$ cat src/rtl/edge_pulse_gen.sv
// Programmable pulse-train generator: N high pulses of H cycles separated by L-cycle lows,
// with registered rise/fall/done strobes for downstream edge-detection logic.
module edge_pulse_gen #(
    parameter int LEN_W = 8,
    parameter int CNT_W = 8
) (
    input  logic             clk,
    input  logic             reset,
    input  logic             start_i,
    input  logic [LEN_W-1:0] high_len_i,
    input  logic [LEN_W-1:0] low_len_i,
    input  logic [CNT_W-1:0] num_pulses_i,
    input  logic             abort_i,
    output logic             busy_o,
    output logic             pulse_o,
    output logic             rise_o,
    output logic             fall_o,
    output logic             done_o
);

    typedef enum logic [1:0] {
        IDLE = 2'd0,
        HIGH = 2'd1,
        LOW  = 2'd2
    } state_t;

    state_t           state_reg;
    logic [LEN_W-1:0] phase_cnt_reg;
    logic [LEN_W-1:0] high_len_reg;
    logic [LEN_W-1:0] low_len_reg;
    logic [CNT_W-1:0] pulses_left_reg;

    localparam logic [LEN_W-1:0] LEN_ONE = LEN_W'(1);
    localparam logic [CNT_W-1:0] CNT_ONE = CNT_W'(1);

    // A zero length would stall the phase counter, so it is promoted to one cycle.
    function automatic logic [LEN_W-1:0] nonzero_len(input logic [LEN_W-1:0] len);
        return (len == '0) ? LEN_ONE : len;
    endfunction

    always_ff @(posedge clk or posedge reset) begin
        if (reset) begin
            state_reg       <= IDLE;
            phase_cnt_reg   <= '0;
            high_len_reg    <= '0;
            low_len_reg     <= '0;
            pulses_left_reg <= '0;
            busy_o          <= 1'b0;
            pulse_o         <= 1'b0;
            rise_o          <= 1'b0;
            fall_o          <= 1'b0;
            done_o          <= 1'b0;
        end else begin
            rise_o <= 1'b0;
            fall_o <= 1'b0;
            done_o <= 1'b0;
            case (state_reg)
                IDLE: begin
                    if (start_i && !abort_i) begin
                        high_len_reg <= nonzero_len(high_len_i);
                        low_len_reg  <= nonzero_len(low_len_i);
                        if (num_pulses_i != '0) begin
                            state_reg       <= HIGH;
                            phase_cnt_reg   <= nonzero_len(high_len_i);
                            pulses_left_reg <= num_pulses_i;
                            pulse_o         <= 1'b1;
                            busy_o          <= 1'b1;
                            rise_o          <= 1'b1;
                        end else begin
                            done_o <= 1'b1;
                        end
                    end
                end
                HIGH: begin
                    if (abort_i) begin
                        state_reg <= IDLE;
                        pulse_o   <= 1'b0;
                        busy_o    <= 1'b0;
                        fall_o    <= 1'b1;
                        done_o    <= 1'b1;
                    end else if (phase_cnt_reg == LEN_ONE) begin
                        pulse_o <= 1'b0;
                        fall_o  <= 1'b1;
                        // The last pulse ends the train directly, with no trailing low phase.
                        if (pulses_left_reg == CNT_ONE) begin
                            state_reg <= IDLE;
                            busy_o    <= 1'b0;
                            done_o    <= 1'b1;
                        end else begin
                            state_reg       <= LOW;
                            phase_cnt_reg   <= low_len_reg;
                            pulses_left_reg <= pulses_left_reg - CNT_ONE;
                        end
                    end else begin
                        phase_cnt_reg <= phase_cnt_reg - LEN_ONE;
                    end
                end
                LOW: begin
                    if (abort_i) begin
                        state_reg <= IDLE;
                        busy_o    <= 1'b0;
                        done_o    <= 1'b1;
                    end else if (phase_cnt_reg == LEN_ONE) begin
                        state_reg     <= HIGH;
                        phase_cnt_reg <= high_len_reg;
                        pulse_o       <= 1'b1;
                        rise_o        <= 1'b1;
                    end else begin
                        phase_cnt_reg <= phase_cnt_reg - LEN_ONE;
                    end
                end
                default: begin
                    state_reg <= IDLE;
                    pulse_o   <= 1'b0;
                    busy_o    <= 1'b0;
                end
            endcase
        end
    end

endmodule

$ cat config.mk
export PLATFORM = ihp-sg13g2
export DESIGN_NAME = edge_pulse_gen
export DESIGN_NICKNAME = d
export VERILOG_FILES = /design/src/rtl/edge_pulse_gen.sv
export SDC_FILE = /design/constraint.sdc
export NUM_CORES = 1
export LEC_CHECK = 0
export BUFFER_PORTS_ARGS = -buffer_cell sg13g2_buf_2
export CAP_MARGIN = 10
export CORE_UTILIZATION = 30
export CTS_CLUSTER_DIAMETER = 200
export CTS_CLUSTER_SIZE = 5
export DETAILED_ROUTE_END_ITERATION = 7
export HOLD_SLACK_MARGIN = 0.1
export SYNTH_ARGS = -nofsm -noshare
export SYNTH_HDL_FRONTEND = slang
export SYNTH_SLANG_ARGS = --single-unit
$ cat constraint.sdc
create_clock -name clk -period 2.6 [get_ports clk]
set_clock_uncertainty 0.1 [all_clocks]
set_input_delay 0.78 -clock clk [delete_from_list [all_inputs] [get_ports clk]]
set_output_delay 0.78 -clock clk [all_outputs]
set_load 0.02 [all_outputs]
$ cat ihp-sg13g2_excerpts/config.mk
# From ihp-sg13g2/config.mk (excerpt)
# A value set with ?= is a default, which the design's own settings replace.
export DONT_USE_CELLS += \
sg13g2_lgcp_1 \
sg13g2_sighold \
sg13g2_slgcp_1 \
sg13g2_dfrbp_2
export IO_PLACER_V ?= Metal2
export IO_PLACER_H ?= Metal3
export MIN_ROUTING_LAYER    ?= Metal2
export MAX_ROUTING_LAYER    ?= Metal5
$ cat ihp-sg13g2_excerpts/tech.lef
# From ihp-sg13g2/lef/sg13g2_tech.lef (excerpt)
LAYER Metal2
  TYPE ROUTING ;
  DIRECTION VERTICAL ;
  PITCH 0.48 ;
  WIDTH 0.20 ;
END Metal2
LAYER Metal3
  TYPE ROUTING ;
  DIRECTION HORIZONTAL ;
  PITCH 0.42 ;
  WIDTH 0.20 ;
END Metal3
LAYER Metal4
  TYPE ROUTING ;
  DIRECTION VERTICAL ;
  PITCH 0.48 ;
  WIDTH 0.20 ;
END Metal4
LAYER Metal5
  TYPE ROUTING ;
  DIRECTION HORIZONTAL ;
  PITCH 0.42 ;
  WIDTH 0.20 ;
END Metal5
# From ihp-sg13g2/lef/sg13g2_stdcell.lef (excerpt)
SITE CoreSite
  CLASS CORE ;
  SIZE 0.48 BY 3.78 ;
END CoreSite
$ cat ihp-sg13g2_excerpts/setRC.tcl
# From ihp-sg13g2/setRC.tcl (excerpt)
# kohm/um and pF/um, for estimates until the routed wires are extracted.
set_layer_rc -layer Metal2 -resistance 2.53519E-03 -capacitance 1.69121E-04
set_layer_rc -layer Metal3 -resistance 1.54329E-03 -capacitance 1.82832E-04
set_layer_rc -layer Metal4 -resistance 6.31424E-04 -capacitance 1.66454E-04
set_layer_rc -layer Metal5 -resistance 6.84051E-04 -capacitance 8.57431E-05
set_wire_rc -signal -resistance 2.07259E-03 -capacitance 1.73072E-04
set_wire_rc -clock -resistance 2.48603E-03 -capacitance 1.44812E-04
$ cat ihp-sg13g2_excerpts/cells.lib
/* Parts of the Liberty data used for synthesis and timing (excerpt, values as in the source).
   Cells: for some kinds of gate, the type with the most total area after synthesis of run 1. It
   also covers part of the worst setup path after layout of run 1. Delay tables are given for some
   arcs of that path. Where several tables fit an arc's edges, the slowest sets its delay; tables
   that set no delay on this path are left out. Further tables are examples, with their first few
   index points only. Everything else is left out. */
/* ihp-sg13g2/lib/sg13g2_stdcell_typ_1p20V_25C.lib */
library (sg13g2_stdcell_typ_1p20V_25C) {
  delay_model : table_lookup;
  capacitive_load_unit (1,pf);
  leakage_power_unit : "1pW";
  time_unit : "1ns";
  voltage_unit : "1V";
  nom_temperature : 25;
  nom_voltage : 1.2;
  operating_conditions (sg13g2_stdcell_typ_1p20V_25C) {
    process : 1;
    temperature : 25;
    voltage : 1.2;
  }
  lu_table_template (TIMING_DELAY_7x7ds1) {
    variable_1 : input_net_transition;
    variable_2 : total_output_net_capacitance;
  }
  power_lut_template (passive_POWER_7x1ds1) {
    variable_1 : input_transition_time;
  }
  cell (sg13g2_a21o_1) {
    area : 12.7008;
    pin (X) {
      direction : "output";
      function : "((A1*A2)+B1)";
      max_capacitance : 0.3;
      timing () {
        related_pin : "A2";
        timing_sense : positive_unate;
        timing_type : combinational;
        when : "!B1";
        cell_fall (TIMING_DELAY_7x7ds1) {
          index_1 ("0.0186, 0.0966, 0.174, 0.3294, 0.6408, 1.263, 2.5074");
          index_2 ("0.001, 0.0234, 0.039, 0.0648, 0.108, 0.18, 0.3");
          values ( \
            "0.100553, 0.165033, 0.201213, 0.259171, 0.355489, 0.515701, 0.782203", \
            "0.131804, 0.196942, 0.23306, 0.291116, 0.387456, 0.548023, 0.814058", \
            "0.153553, 0.220067, 0.256482, 0.31468, 0.411171, 0.57123, 0.837844", \
            "0.18601, 0.25557, 0.292401, 0.350942, 0.447564, 0.607951, 0.87445", \
            "0.229472, 0.306266, 0.343796, 0.40263, 0.499519, 0.660145, 0.926723", \
            "0.282862, 0.371853, 0.412092, 0.472445, 0.56862, 0.728643, 0.996356", \
            "0.351107, 0.459021, 0.503041, 0.567354, 0.664991, 0.826321, 1.09324" \
          );
        }
      }
    }
    pin (A1) {
      direction : "input";
      capacitance : 0.00271758;
    }
    pin (A2) {
      direction : "input";
      capacitance : 0.00280734;
    }
    pin (B1) {
      direction : "input";
      capacitance : 0.00263163;
    }
  }
  cell (sg13g2_a21oi_1) {
    area : 9.072;
    cell_leakage_power : 114.477;
    pin (Y) {
      direction : "output";
      function : "!((A1*A2)+B1)";
      max_capacitance : 0.3;
    }
    pin (A1) {
      direction : "input";
      capacitance : 0.00301392;
    }
    pin (A2) {
      direction : "input";
      capacitance : 0.00304949;
    }
    pin (B1) {
      direction : "input";
      capacitance : 0.00287829;
    }
  }
  cell (sg13g2_dfrbpq_1) {
    area : 48.9888;
    cell_leakage_power : 510.516;
    pin (Q) {
      direction : "output";
      function : "IQ";
      max_capacitance : 0.3;
    }
    pin (CLK) {
      direction : "input";
      capacitance : 0.00276968;
      internal_power () {
        rise_power (passive_POWER_7x1ds1) {
          index_1 ("0.0186, 0.0966");
          values ( \
            "0.0110468, 0.0106605" \
          );
        }
      }
    }
    pin (D) {
      direction : "input";
      capacitance : 0.00141962;
    }
    pin (RESET_B) {
      direction : "input";
      capacitance : 0.00508666;
    }
    ff (IQ,IQN) {
      clear : "RESET_B'";
      clocked_on : "CLK";
      next_state : "D";
    }
  }
  cell (sg13g2_mux2_1) {
    area : 18.144;
    cell_leakage_power : 246.339;
    pin (X) {
      direction : "output";
      function : "(!S*A0)+(S*A1)";
      max_capacitance : 0.3;
    }
    pin (A0) {
      direction : "input";
      capacitance : 0.00278055;
    }
    pin (A1) {
      direction : "input";
      capacitance : 0.00288461;
    }
    pin (S) {
      direction : "input";
      capacitance : 0.00505031;
    }
  }
  cell (sg13g2_nand2_1) {
    area : 7.2576;
    pin (Y) {
      direction : "output";
      function : "!(A*B)";
      max_capacitance : 0.3;
      timing () {
        related_pin : "B";
        timing_sense : negative_unate;
        timing_type : combinational;
        cell_fall (TIMING_DELAY_7x7ds1) {
          index_1 ("0.0186, 0.0966, 0.174, 0.3294, 0.6408, 1.263, 2.5074");
          index_2 ("0.001, 0.0234, 0.039, 0.0648, 0.108, 0.18, 0.3");
          values ( \
            "0.0350609, 0.128175, 0.191859, 0.297118, 0.473446, 0.766725, 1.25585", \
            "0.0596944, 0.16506, 0.229528, 0.335047, 0.5114, 0.805367, 1.2942", \
            "0.0739712, 0.196359, 0.264002, 0.370969, 0.547623, 0.84148, 1.33094", \
            "0.0923331, 0.247586, 0.323694, 0.43819, 0.618674, 0.913244, 1.40263", \
            "0.116725, 0.327295, 0.421046, 0.55329, 0.750662, 1.05624, 1.54838", \
            "0.151386, 0.445147, 0.56843, 0.735453, 0.970356, 1.31214, 1.83084", \
            "0.202186, 0.606791, 0.781096, 1.00635, 1.30755, 1.72415, 2.31785" \
          );
        }
      }
    }
    pin (A) {
      direction : "input";
      capacitance : 0.00288593;
    }
    pin (B) {
      direction : "input";
      capacitance : 0.00297812;
    }
  }
  cell (sg13g2_o21ai_1) {
    area : 9.072;
    cell_leakage_power : 126.64;
    pin (Y) {
      direction : "output";
      function : "!((A1+A2)*B1)";
      max_capacitance : 0.3;
    }
    pin (A1) {
      direction : "input";
      capacitance : 0.00337155;
    }
    pin (A2) {
      direction : "input";
      capacitance : 0.0033406;
    }
    pin (B1) {
      direction : "input";
      capacitance : 0.00320963;
    }
  }
}
* After elaboration in Yosys (flattened, before gate mapping)
Cells that the tools add are included.
** Cells by class
- Add/subtract/negate cells :: 2
- Eq/ne operators :: 16
- Muxes and demuxes :: 50
- Reductions and logical operators :: 14
** Operators with widths (number)
- $mux W8 :: 14
- $pmux W8 S3 :: 1
- $mux W1 :: 22
- $eq A8 B1 Y1 const B :: 2
- $logic_not A8 Y1 :: 2
- $ne A2 B2 Y1 const B :: 8
- $pmux W8 S2 :: 1
- $sub A8 B1 Y8 const B :: 2
- $mux W2 :: 7
- $ne A3 B3 Y1 const B :: 4
- $reduce_and A6 Y1 :: 2
- $reduce_and A5 Y1 :: 2
- $pmux W1 S3 :: 3
- $reduce_bool A8 Y1 :: 1
- $pmux W2 S3 :: 1
- $reduce_and A4 Y1 :: 1
- $reduce_bool A3 Y1 :: 1
- $eq A2 B1 Y1 const B :: 1
- $eq A2 B2 Y1 const B :: 1
- $logic_not A2 Y1 :: 1
- $pmux W1 S2 :: 1
- $reduce_and A2 Y1 :: 1
- $reduce_bool A2 Y1 :: 1
- $logic_and A1 B1 Y1 :: 1
- $logic_not A1 Y1 :: 1
** Word-level totals
- Output and inout bits :: 5
- Input port bits :: 28
- Bits in registers :: 39
- Logic and storage cells :: 92

* Longest topological paths before layout
Gate-level depths: netlist of run 1.
- Depth in word-level cells :: 5
- Depth in mapped cells :: 9
- Mapped depth without buffers :: 6

* Least setup slack after synthesis of run 1
Ideal clock, no wire load.
- Kind :: input to register
- Start point :: in abort_i
- End point :: reg pulses_left_reg[1]
- Arrival :: 1.580 ns
- Required time :: 2.367 ns
- Stages :: 8
- Slack :: 0.787 ns
- Setup time :: 0.133 ns
- Path through :: nor2_1 nand3_1 nand2b_1 buf_8 and2_2 buf_8 o21ai_1 a221oi_1
** Between the ends
- Cells in the longest elaborated chain, start to end :: 4
- Elaborated cells between the ends (all ways) :: 5
- Classes of those cells :: eq/ne (2); reduce/logical (3)
** Ends and longest elaborated chain
- from (decl) :: line 13 : input logic abort_i,
- $logic_not A1 Y1 :: line 59 : if (start_i && !abort_i) begin
- $logic_and A1 B1 Y1 :: line 59
- $ne A2 B2 Y1 (no source line)
- $reduce_and A6 Y1 (no source line) (*)
- to (signal assigned) :: line 65 : pulses_left_reg <= num_pulses_i;
- to (signal assigned) :: line 92 : pulses_left_reg <= pulses_left_reg - CNT_ONE;
- to (decl) :: line 31 : logic [CNT_W-1:0] pulses_left_reg;
Mark *: on every way between the ends. The rest lies on a longest branch, timed or not.
A chain may end at the register's enable or synchronous reset.

* Worst setup path in the final report of run 1
- Start point :: in num_pulses_i[6]
- End point :: reg phase_cnt_reg[5]
** Between the ends
- Cells in the longest elaborated chain, start to end :: 3
** Ends and longest elaborated chain
- from (decl) :: line 12 : input logic [CNT_W-1:0] num_pulses_i,
- $reduce_bool A8 Y1 :: line 62 : if (num_pulses_i != '0) begin
- $ne A2 B2 Y1 (no source line)
- $reduce_and A6 Y1 (no source line)
- to (signal assigned) :: line 64 : phase_cnt_reg <= nonzero_len(high_len_i);
- to (signal assigned) :: line 91 : phase_cnt_reg <= low_len_reg;
- to (signal assigned) :: line 95 : phase_cnt_reg <= phase_cnt_reg - LEN_ONE;
- to (decl) :: line 28 : logic [LEN_W-1:0] phase_cnt_reg;
Every way passes these cells.

* Use of the excerpt's cells after synthesis of run 1
** Cells by type
- dfrbpq_1 :: number 39, area of all instances 1910.6 um^2
- o21ai_1 :: number 33, area of all instances 299.4 um^2
- mux2_1 :: number 15, area of all instances 272.2 um^2
- a21oi_1 :: number 27, area of all instances 244.9 um^2
- nand2_1 :: number 22, area of all instances 159.7 um^2
- a21o_1 :: number 3, area of all instances 38.1 um^2
- other types (23) :: number 122, area of all instances 1206.2 um^2
- total :: number 261, area of all instances 4131.0 um^2

* Worst setup path after layout of run 1, arc by arc
Extracted parasitics: loads include the wires, and delays are computed at the effective capacitance, not at the whole load.
** Start of the path
- Kind :: input to register
- Arrival at the input port :: 0.7800 ns
** Arc by arc
- buf_2 :: pins A -> X, transitions fall -> fall, wire delay to the input 0.0000 ns, input slew 0.0001 ns, output load 0.0078 pF, cell delay 0.0615 ns
- nor4_1 :: pins A -> Y, transitions fall -> rise, wire delay to the input 0.0001 ns, input slew 0.0243 ns, output load 0.0105 pF, cell delay 0.2311 ns
- nand2_1 :: pins B -> Y, transitions rise -> fall, wire delay to the input 0.0002 ns, input slew 0.2266 ns, output load 0.0139 pF, cell delay 0.1572 ns
- a21o_1 :: pins A2 -> X, transitions fall -> fall, wire delay to the input 0.0001 ns, input slew 0.1140 ns, output load 0.0043 pF, cell delay 0.1462 ns
- a22oi_1 :: pins B1 -> Y, transitions fall -> rise, wire delay to the input 0.0000 ns, input slew 0.0313 ns, output load 0.0346 pF, cell delay 0.2594 ns
- buf_1 :: pins A -> X, transitions rise -> rise, wire delay to the input 0.0007 ns, input slew 0.3148 ns, output load 0.0311 pF, cell delay 0.2210 ns
- o21ai_1 :: pins A1 -> Y, transitions rise -> fall, wire delay to the input 0.0002 ns, input slew 0.1338 ns, output load 0.0038 pF, cell delay 0.0948 ns
- o21ai_1 :: pins B1 -> Y, transitions fall -> rise, wire delay to the input 0.0000 ns, input slew 0.0537 ns, output load 0.0048 pF, cell delay 0.0515 ns
** At the end point
- Arrival :: 2.0042 ns
- Required time :: 2.5923 ns
- Slack :: 0.5881 ns

==> results of run 1 <==
metrics by stage:
stage	setup WS [ps]	total power (W)	hold slack, ps
after floorplan	787	0.00127	163
after global placement	433	0.00134	178
after detailed placement	372	0.00135	186
after CTS	612	0.00161	196
after global routing	497	0.00168	213
final	588	0.00160	193
report_power, final:
group	switching, W	total, W	internal (W)
sequential	0.0000719	0.00105	0.000980
clock	0.000129	0.000257	0.000128
combinational	0.000156	0.000288	0.000132
cells by family after synthesis:
| kind of cell | Yosys count |
|---|---|
| AND/OR/NAND/NOR | 93 |
| AO/OA/AOI/OAI | 82 |
| flip-flops | 39 |
| buffers and inverters | 31 |
| multiplexers | 16 |
cell usage after synthesis:
master	count	area [um2]
o21ai_1	33	299
dfrbpq_1	39	1910
nor4_2	1	21.8
buf_4	3	43.5
nor4_1	6	65.3
buf_8	4	94.3
and4_2	1	16.3
and2_2	1	10.9
mux2_2	1	20.0
buf_2	3	27.2
and2_1	3	27.2
nand2_1	22	160
buf_1	6	43.5
nand2_2	1	10.9
nor2b_1	4	36.3
nand3_1	7	63.5
nand2b_1	6	54.4
a221oi_1	10	145
nand4_1	1	10.9
a21o_1	3	38.1
nor2_1	23	167
inv_1	15	81.6
or2_1	4	36.3
mux2_1	15	272
nor3_1	10	90.7
or4_1	2	29.0
a21oi_1	27	245
a22oi_1	9	97.6
and3_1	1	12.7
tightest hold or removal path: cells and delay by family (launching register included):
kind,cells,cell delay (ps)
AO/OA/AOI/OAI,1,40
AND/OR/NAND/NOR,1,40
flip-flops,1,180
per-layer routing:
layer	vias up	share of wire (%)
Metal1	1063	-
Metal2	917	48
Metal3	57	47
Metal4	2	5.8
Metal5	-	0.038
cell type report:
| class | count | area [um2] |
|---|---|---|
| Timing Repair Buffer | 57 | 472 |
| Inverter | 15 | 81.6 |
| Clock inverter | 1 | 5.44 |
| Clock buffer | 9 | 131 |
| Fill cell | 875 | 8700 |
| Sequential cell | 39 | 1910 |
| Multi-Input combinational cell | 191 | 1930 |
how the worst min path moves through the flow:
stage | to | slack, ps | cells after the start
6_report | low_len_reg[0] | 190 | 2
5_1_grt | low_len_reg[0] | 210 | 2
4_1_cts | low_len_reg[0] | 200 | 2
3_5_place_dp | low_len_reg[0] | 190 | 2
3_3_place_gp | high_len_reg[0] | 180 | 2
2_1_floorplan | high_len_reg[0] | 160 | 2
==> metrics.md, run 1 <==
| Metric | Value |
|---|---|
| Pre-Repair DR Iteration Count | `4` |
| Status | `completed` |
| Crit path max-delay family | `compound AO/OA/AOI/OAI gates` |
| TritonCTS clock tree | `built` |
| WL Metal3 | `about 3.7 mm` |
| Core area | `between 10000 and 15000 um2` |
| Critical-path cell list | `buf_2 -> nor4_1 -> nand2_1 -> a21o_1 -> a22oi_1 -> buf_1 -> o21ai_1 -> o21ai_1` |
| Clk buf depth | `2` |
| Main combinational cell family by area after synthesis | `compound AO/OA/AOI/OAI gates` |
| Clk root buf | `buf_4` |
| Slew @ Worst Pin | `320 ps` |
| Core Util, Final | `between 30 and 40%` |
| Final WL | `~7.9 mm` |
| Ant. Diodes | `0` |
| Clock sinks | `39` |
| Metal4 Usage GRT | `less than 1%` |
| Final HPWL DP | `between 6 and 7 mm` |
| Share of layout cells above drive strength 1 | `between 10% and 20%` |
| Metal4 WL | `approximately 450 um` |
| Vias in the first global route | `2082` |
| Pin count of the biggest net entering global routing | `9` |
| Commonest non-fill, non-tap cell in the layout | `dfrbpq_1` |
| GP Congestion | `0.514` |
| Clk Latency, worst-skew pair | `roughly 230 ps` |
| Startpoint types | `primary input` |
| CP max FO | `7` |
| CP arrival | `~2000 ps` |
| Xor-xnor portion of the synthesized cell area | `0%` |
| Post-synth cell types | `29` |
| Post-CTS Hold Buffers | `0` |
| Min-delay src | `low_len_reg[0]` |
| Metal3 Track Usage GR | `7.69%` |
| CTS resizes | `0` |
| Initial antenna violation count | `0` |
| Top Usage Layer GRT | `Metal2` |
| Routed Metal2 length | `3.74 mm` |
| Layout Nets | `around 340` |
| Worst path max stage delay | `about 260 ps` |
| Die footprint | `approximately 23000 um2` |
| Via-to-Cell Ratio | `between 6 and 7` |
| Crit end category | `flop` |
| Grt total ovfl | `0` |
| Synthesis Warnings | `1` |
| Area Overhead vs Synth | `9.66%` |
| Worst path bufs/invs | `2` |
| Crit path launch | `num_pulses_i[6]` |
| Die X | `152 um` |
| I/O pin count | `33` |
| Placed Cells | `~300` |
| Setup TNS | `0 ps` |
| Post-Syn Instances | `261` |
| Starting DRT DRC Count | `between 100 and 150` |
| Post-synthesis mux area share | `7.07%` |
| Max-fanout violation count | `0` |
| Max Cap Violations | `0` |
| Synth Area per Inst | `roughly 16 um2` |
| Compound-gate portion of the synthesized area | `20.0%` |
| Post-Layout Cell Count | `between 300 and 400` |
| CP Class | `primary input to flop` |
| Row Count | `30` |
| Slew Limit Fails | `0` |
| Hold Path Class | `flop to flop` |
| Reg-to-Reg Start | `state_reg[0]` |
| Cts bufs inserted | `9` |
| WL/cell | `between 20 and 30 um` |
| Maximum VDD drop | `roughly 4800 uV` |
| IO buf count | `32` |
| CP Data Required Time | `between 2000 and 3000 ps` |
| Most frequent cells in the layout | `dfrbpq_1 (39), o21ai_1 (33), buf_2 (32)` |
| Max H-tree Level | `3` |
| Metal2 Track Usage GR | `~11%` |
| Clk slew on worst S/H paths | `40 ps` |
| ANT nets after route | `0` |
| Design area | `around 4500 um2` |
| PwrDens | `approximately 350 nW/um2` |
| Slowest CP cell | `a22oi_1` |
| Seq/Total Area, Yosys | `around 46%` |
| Period Utilization, post-route | `77.4%` |
| Post-CTS setup buffer count | `0` |
| Die span in y | `152 um` |
| CP Capture Point | `phase_cnt_reg[5]` |
| RSZ-0062 raised after global routing | `no` |
| Final setup viols | `0` |
| Highest Clock Rate | `roughly 500 MHz` |
| FF-to-FF setup slack | `880 ps` |
| Most common cell on crit path | `o21ai_1` |
| Tmin final | `2010 ps` |
| R2R depth | `8` |
| Initial Util | `about 31%` |
| Cell area after synthesis | `~4100 um2` |
| Vias | `between 2000 and 2500` |
| First-pass GRT wire length | `approximately 12 mm` |
| Syn_nets | `289` |
| Worst reg2reg endpoint | `pulses_left_reg[4]` |
| Tap cells | `0` |
| CP Depth | `8` |
| Max_slew headroom | `between 80% and 90%` |
| Leakage power total | `approximately 560 nW` |
| Final Hold Viols | `0` |
| Register bit count reported by yosys | `39` |
| Post-route DRC | `0` |
| Placed inst area | `between 4000 and 5000 um2` |
| Global-route usage over all layers | `around 4.7%` |
| Simple-gate share of the synthesized area | `between 10% and 20%` |
No activity file was read; power rests on OpenSTA's default activity.
==> run 2, diff against run 1 <==
--- a/config.mk
+++ b/config.mk
@@ -5,6 +5,7 @@
 export SDC_FILE = /design/constraint.sdc
 export NUM_CORES = 1
 export LEC_CHECK = 0
+export ABC_AREA = 1
 export BUFFER_PORTS_ARGS = -buffer_cell sg13g2_buf_2
 export CAP_MARGIN = 10
 export CORE_UTILIZATION = 30
==> constraint.sdc (replaced) <==
create_clock -name clk -period 1.69 [get_ports clk]
set_clock_uncertainty 0.1 [all_clocks]
set_input_delay 0.507 -clock clk [delete_from_list [all_inputs] [get_ports clk]]
set_output_delay 0.507 -clock clk [all_outputs]
set_load 0.02 [all_outputs]
==> metrics.md, run 2 <==
| Metric | Value |
|---|---|
| Grt total ovfl | `0` |
| Post-synth cell types | `28` |
| Ant. Diodes | `0` |
| Layout Nets | `between 300 and 400` |
| Commonest cells in the synthesized netlist | `nand2_1 (81), dfrbpq_1 (39), nor2_1 (29)` |
| Synth top area share | `a little under half` |
| IO buf count | `32` |
| First-pass GRT wire length | `11.8 mm` |
| Post-CTS setup buffer count | `0` |
| Die footprint | `between 20000 and 25000 um2` |
| Highest Clock Rate | `between 600 and 700 MHz` |
| Sequential power share | `between 50% and 60%` |
| Maximum VDD drop | `between 5000 and 6000 uV` |
| Hold Crit Endpoint | `pulse_o` |
| Pre-CTS WS | `43.4 ps` |
| Period Utilization, post-route | `a little under 90%` |
| Final WL | `roughly 7.3 mm` |
| Worst path bufs/invs | `4` |
| Crit end category | `flop` |
| Fillers | `a little under 900` |
| Most frequent cells in the layout | `nand2_1 (81), dfrbpq_1 (39), buf_2 (33)` |
| Xor-xnor portion of the synthesized cell area | `1.05%` |
| Most common cell on crit path | `inv_2` |
| Post-Syn Instances | `296` |
| Synth Area per Inst | `around 14 um2` |
| Max Cap Violations | `0` |
| Post-synthesis mux area share | `4.37%` |
| PwrDens | `about 760 nW/um2` |
| Clock share of power | `a little under an eighth` |
| Clk root buf | `buf_4` |
| CP Data Required Time | `about 1700 ps` |
| Design area | `about 4600 um2` |
| Leakage power total | `557 nW` |
| Compound-gate portion of the synthesized area | `between 10% and 20%` |
| Main combinational cell family by area after synthesis | `simple AND/OR/NAND/NOR gates` |
| Initial antenna violation count | `0` |
| Pre-Repair DR Iteration Count | `4` |
| Slowest CP cell | `dfrbpq_1` |
| Worst reg2reg endpoint | `phase_cnt_reg[1]` |
| Hold Path Class | `flop to flop` |
| Seq/Total Area, Yosys | `a little under half` |
| Commonest non-fill, non-tap cell in the layout | `nand2_1` |
| Vias | `2006` |
| Crit path max-delay family | `simple AND/OR/NAND/NOR gates` |
| Vias in the first global route | `roughly 2000` |
| CP max FO | `7` |
| Synth area leader | `dfrbpq_1` |
| Status | `completed` |
| CTS resizes | `0` |
| Setup TNS | `0 ps` |
| I/O pin count | `33` |
| Core area | `13300 um2` |
| Row Count | `30` |
| Crit path setup slack, layout | `about 220 ps` |
| Via-to-Cell Ratio | `5.72` |
| CP arrival | `1480 ps` |
| Post-CTS Hold Buffers | `0` |
| Die X | `roughly 150 um` |
| Comb power frac | `roughly 31%` |
| Clk Latency, worst-skew pair | `around 230 ps` |
| Max_slew headroom | `around nine tenths` |
| WL/cell | `20.9 um` |
| Post-route DRC | `0` |
| Register bit count reported by yosys | `39` |
| Placed inst area | `about 4500 um2` |
| Startpoint types | `flop` |
| Tap cells | `0` |
| CP Class | `flop to flop` |
| Simple-gate share of the synthesized area | `29.9%` |
| Max H-tree Level | `3` |
| Syn_nets | `324` |
| Pin count of the biggest net entering global routing | `9` |
| Switching power | `around 0.0010 W` |
| ANT nets after route | `0` |
| Initial Util | `between 30% and 40%` |
| FF-to-FF setup slack | `220 ps` |
| Power consumption | `approximately 0.0035 W` |
| Min-delay src | `pulse_o` |
| Final Hold Viols | `0` |
| GP Congestion | `0.504` |
| Max-fanout violation count | `0` |
| TritonCTS clock tree | `built` |
| RSZ-0062 raised after global routing | `no` |
| Ys flop type | `dfrbpq_1` |
| Clock sinks | `39` |
| Synth top area cells | `dfrbpq_1 (46%), nand2_1 (14%), nor2_1 (5.1%), o21ai_1 (5.0%), mux2_1 (4.4%)` |
| Slew Limit Fails | `0` |
| Critical-path cell list | `inv_2 -> nor2_2 -> inv_2 -> nand2_2 -> inv_2 -> nor2_1 -> a21oi_1 -> nand2_2 -> buf_1 -> nand2_1 -> o21ai_1` |
| Final HPWL DP | `~6.0 mm` |
| Reg-to-Reg Start | `state_reg[0]` |
| Clk buf depth | `2` |
| Hold Path Depth | `2` |
| Top-count cell post-synth | `nand2_1` |
| Area Overhead vs Synth | `11.6%` |
| Die span in y | `about 150 um` |
| Final setup viols | `0` |
| R2R depth | `11` |
| Synthesis Warnings | `1` |
| Cts bufs inserted | `9` |
| Global-route usage over all layers | `4.49%` |
| Slew @ Worst Pin | `between 200 and 250 ps` |
| Switching power share of the total | `between 20% and 30%` |
| Share of layout cells above drive strength 1 | `between 10% and 20%` |
| Clk slew on worst S/H paths | `about 40 ps` |
| Tmin final | `roughly 1500 ps` |
| Cell area after synthesis | `roughly 4200 um2` |
| Worst path max stage delay | `roughly 240 ps` |
| Starting DRT DRC Count | `84` |
| Smallest hold slack | `approximately 190 ps` |
| Int Pwr | `0.00251 W` |
run 2: logic make-up after synthesis:
kind of cell,Yosys count
AO/OA/AOI/OAI,49
XOR/XNOR,3
buffers and inverters,41
flip-flops,39
multiplexers,10
AND/OR/NAND/NOR,154
run 2: layer usage:
| metal | wire (um) | GRT usage [%] | part of all wire, % | vias to the layer above |
|---|---|---|---|---|
| Metal1 | - | - | - | 1092 |
| Metal2 | 4120 | 11.7 | 56 | 877 |
| Metal3 | 3050 | 6.84 | 42 | 37 |
| Metal4 | 163 | 0 | 2.2 | 0 |
| Metal5 | 0 | 0 | 0 | - |
run 2: cell type report:
cell class                      count  area, um2  area share, %
Multi-Input combinational cell    216       1930           41.8
Sequential cell                    39       1910           41.2
Timing Repair Buffer               53        461           9.95
Inverter                           33        191           4.11
Clock buffer                        9        131           2.82
Clock inverter                      1       5.44          0.118
run 2: power groups by stage:
stage	combinational, W	sequential (W)	clock (W)
5_1_grt	0.00125	0.00206	0.000449
4_1_cts	0.00110	0.00203	0.000412
3_3_place_gp	0.00108	0.00204	0
2_1_floorplan	0.000863	0.00201	0
3_5_place_dp	0.00110	0.00204	0
6_report	0.00110	0.00202	0.000402
run 2: stage by stage:
stage | std cells | util (%)
final | 351 | 34.9
after global routing | 351 | 34.9
after CTS | 351 | 34.9
after detailed placement | 341 | 33.9
after global placement | 341 | 33.9
after floorplan | 296 | -
run 2: how the worst max path moves through the flow:
stage	startpoint	endpoint	slack (ps)	cells after the start
final	state_reg[0]	phase_cnt_reg[1]	220	11
after global routing	state_reg[0]	phase_cnt_reg[1]	50	11
after CTS	state_reg[0]	phase_cnt_reg[1]	220	11
after detailed placement	start_i	high_len_reg[7]	40	7
after global placement	start_i	high_len_reg[7]	90	7
after floorplan	reset	busy_o	200	1
run 2: tightest hold or removal path, delay by kind of cell, from the launching register on:
family / cells / cell delay (ps)
DFF: 1 / 180
and+or+nand+nor: 2 / 80
==> run 3, diff against run 2 <==
--- a/config.mk
+++ b/config.mk
@@ -5,14 +5,14 @@
 export SDC_FILE = /design/constraint.sdc
 export NUM_CORES = 1
 export LEC_CHECK = 0
-export ABC_AREA = 1
 export BUFFER_PORTS_ARGS = -buffer_cell sg13g2_buf_2
-export CAP_MARGIN = 10
+export CAP_MARGIN = 20
 export CORE_UTILIZATION = 30
 export CTS_CLUSTER_DIAMETER = 200
 export CTS_CLUSTER_SIZE = 5
 export DETAILED_ROUTE_END_ITERATION = 7
 export HOLD_SLACK_MARGIN = 0.1
+export SLEW_MARGIN = 20
 export SYNTH_ARGS = -nofsm -noshare
 export SYNTH_HDL_FRONTEND = slang
 export SYNTH_SLANG_ARGS = --single-unit
==> metrics.md, run 3 (synthesis gave the netlist of run 1 again) <==
| Metric | Value |
|---|---|
| Tmin final | `roughly 1500 ps` |
| Switching power share of the total | `around 23%` |
| Final Hold Viols | `0` |
| Via-to-Cell Ratio | `between 6 and 7` |
| Post-Layout Cell Count | `between 300 and 400` |
| Leakage power total | `between 500 and 600 nW` |
| Maximum VDD drop | `4750 uV` |
| Layout Nets | `~350` |
| Vias in the first global route | `approximately 2100` |
| CP arrival | `1540 ps` |
| CP Class | `primary input to flop` |
| Core area | `between 10000 and 15000 um2` |
| Period Utilization, post-route | `around 91%` |
| Highest Clock Rate | `between 600 and 700 MHz` |
| Post-CTS setup buffer count | `0` |
| Die X | `about 150 um` |
| Area Overhead vs Synth | `12.3%` |
| Startpoint types | `primary input` |
| Grt total ovfl | `0` |
| RSZ-0062 raised after global routing | `no` |
| Row Count | `30` |
| Post-route DRC | `0` |
| Placed Cells | `approximately 310` |
| Slew @ Worst Pin | `317 ps` |
| Clk root buf | `buf_4` |
| Max H-tree Level | `3` |
| Most frequent cells in the layout | `dfrbpq_1 (39), buf_2 (38), o21ai_1 (33)` |
| Post-CTS Hold Buffers | `0` |
| Final WL | `~8.0 mm` |
| Cts bufs inserted | `9` |
| WL/cell | `about 25 um` |
| Clk buf depth | `2` |
| Commonest non-fill, non-tap cell in the layout | `dfrbpq_1` |
| I/O pin count | `33` |
| Hold Path Depth | `2` |
| Status | `completed` |
| Core Util, Final | `approximately a third` |
| GP Congestion | `0.508` |
| Comb power frac | `a little under a fifth` |
| Initial antenna violation count | `0` |
| Tap cells | `0` |
| ANT nets after route | `0` |
| Clock sinks | `39` |
| Clock share of power | `between 10% and 20%` |
| Pre-CTS WS | `-88.4 ps` |
| Clk Latency, worst-skew pair | `between 200 and 250 ps` |
| Sequential power share | `approximately two thirds` |
| Max_slew headroom | `between 80% and 90%` |
| R2R depth | `7` |
| Switching power | `approximately 0.00056 W` |
| Share of layout cells above drive strength 1 | `between 15 and 20%` |
| Pre-Repair DR Iteration Count | `4` |
| Fillers | `a little under 900` |
| CP max FO | `8` |
| Placed inst area | `roughly 4500 um2` |
| CTS resizes | `0` |
| First-pass GRT wire length | `about 13 mm` |
| Initial Util | `31.2%` |
| Global-route usage over all layers | `between 4 and 5%` |
| IO buf count | `32` |
| Starting DRT DRC Count | `145` |
| Max-fanout violation count | `0` |
| Vias | `slightly above 2000` |
| Pin count of the biggest net entering global routing | `9` |
| Die span in y | `152 um` |
| Reg-to-Reg Start | `phase_cnt_reg[6]` |
| Max Cap Violations | `0` |
| Int Pwr | `0.00192 W` |
| Crit path launch | `num_pulses_i[6]` |
| Hold Path Class | `flop to flop` |
| Min-delay src | `high_len_reg[5]` |
| Ant. Diodes | `0` |
| Design area | `roughly 4600 um2` |
| CP Data Required Time | `roughly 1700 ps` |
| Final HPWL DP | `roughly 6.4 mm` |
| PwrDens | `about 530 nW/um2` |
| Die footprint | `about 23000 um2` |
| Clk slew on worst S/H paths | `~40 ps` |
| Crit end category | `flop` |
| TritonCTS clock tree | `built` |
| Slew Limit Fails | `0` |
| Final setup viols | `0` |
| Crit path setup slack, layout | `roughly 150 ps` |
==> run 3: cell count changes in the layout (fill, tap and decap cells not counted), moves of 6 or more <==
cell,change
inv_2,-6
a221oi_1,+10
a21oi_1,+12
nor2_1,-6
buf_1,+10
nor3_1,+8
nor2_2,-6
inv_1,-12
nand2_1,-59
o21ai_1,+10
==> run 3: area by class of cell <==
type                            instances  area, um2  area share [%]
Timing Repair Buffer                   68        579            12.5
Sequential cell                        39       1910            41.2
Clock buffer                            9        131            2.82
Multi-Input combinational cell        191       1930            41.6
Clock inverter                          1       5.44           0.117
Inverter                               15       81.6            1.76
==> run 3: critical path: stages <==
cell and delay (ps):
buf_2 60, nor4_1 220, nand2_1 140, a21o_1 140, a22oi_1 150, buf_2 170
o21ai_1 90, a21oi_1 70
==> run 3: power groups by stage <==
stage / Sequential (W) / Combinational (W) / Clock [W]
after global placement: 0.00163 / 0.000439 / 0
final: 0.00162 / 0.000459 / 0.000398
after global routing: 0.00164 / 0.000518 / 0.000450
after detailed placement: 0.00164 / 0.000455 / 0
after CTS: 0.00162 / 0.000459 / 0.000412
after floorplan: 0.00160 / 0.000348 / 0
==> run 3: final timing paths <==
check / end / slack, ps
max: phase_cnt_reg[2] / 150
min: high_len_reg[5] / 190
max reg2reg: pulses_left_reg[7] / 170
min reg2reg: high_len_reg[5] / 190
max in group asynchronous: high_len_reg[5] / 670
min in group asynchronous: phase_cnt_reg[7] / 510
==> run 3: metrics by stage <==
| step | hold WS, ps | total power, W | setup TNS (ps) |
|---|---|---|---|
| CTS | 192 | 0.00250 | 0 |
| global placement | 179 | 0.00207 | -154 |
| detailed placement | 181 | 0.00209 | -519 |
| floorplan | 163 | 0.00195 | 0 |
| finish | 191 | 0.00248 | 0 |
| global route | 211 | 0.00261 | 0 |
==> run 3: per-layer routing <==
| metal | wire [um] | global-route usage (%) | vias to the layer above |
|---|---|---|---|
| Metal1 | - | - | 1089 |
| Metal2 | 3960 | 12.2 | 916 |
| Metal3 | 3660 | 7.84 | 54 |
| Metal4 | 362 | 0 | 0 |
| Metal5 | 0 | 0 | - |
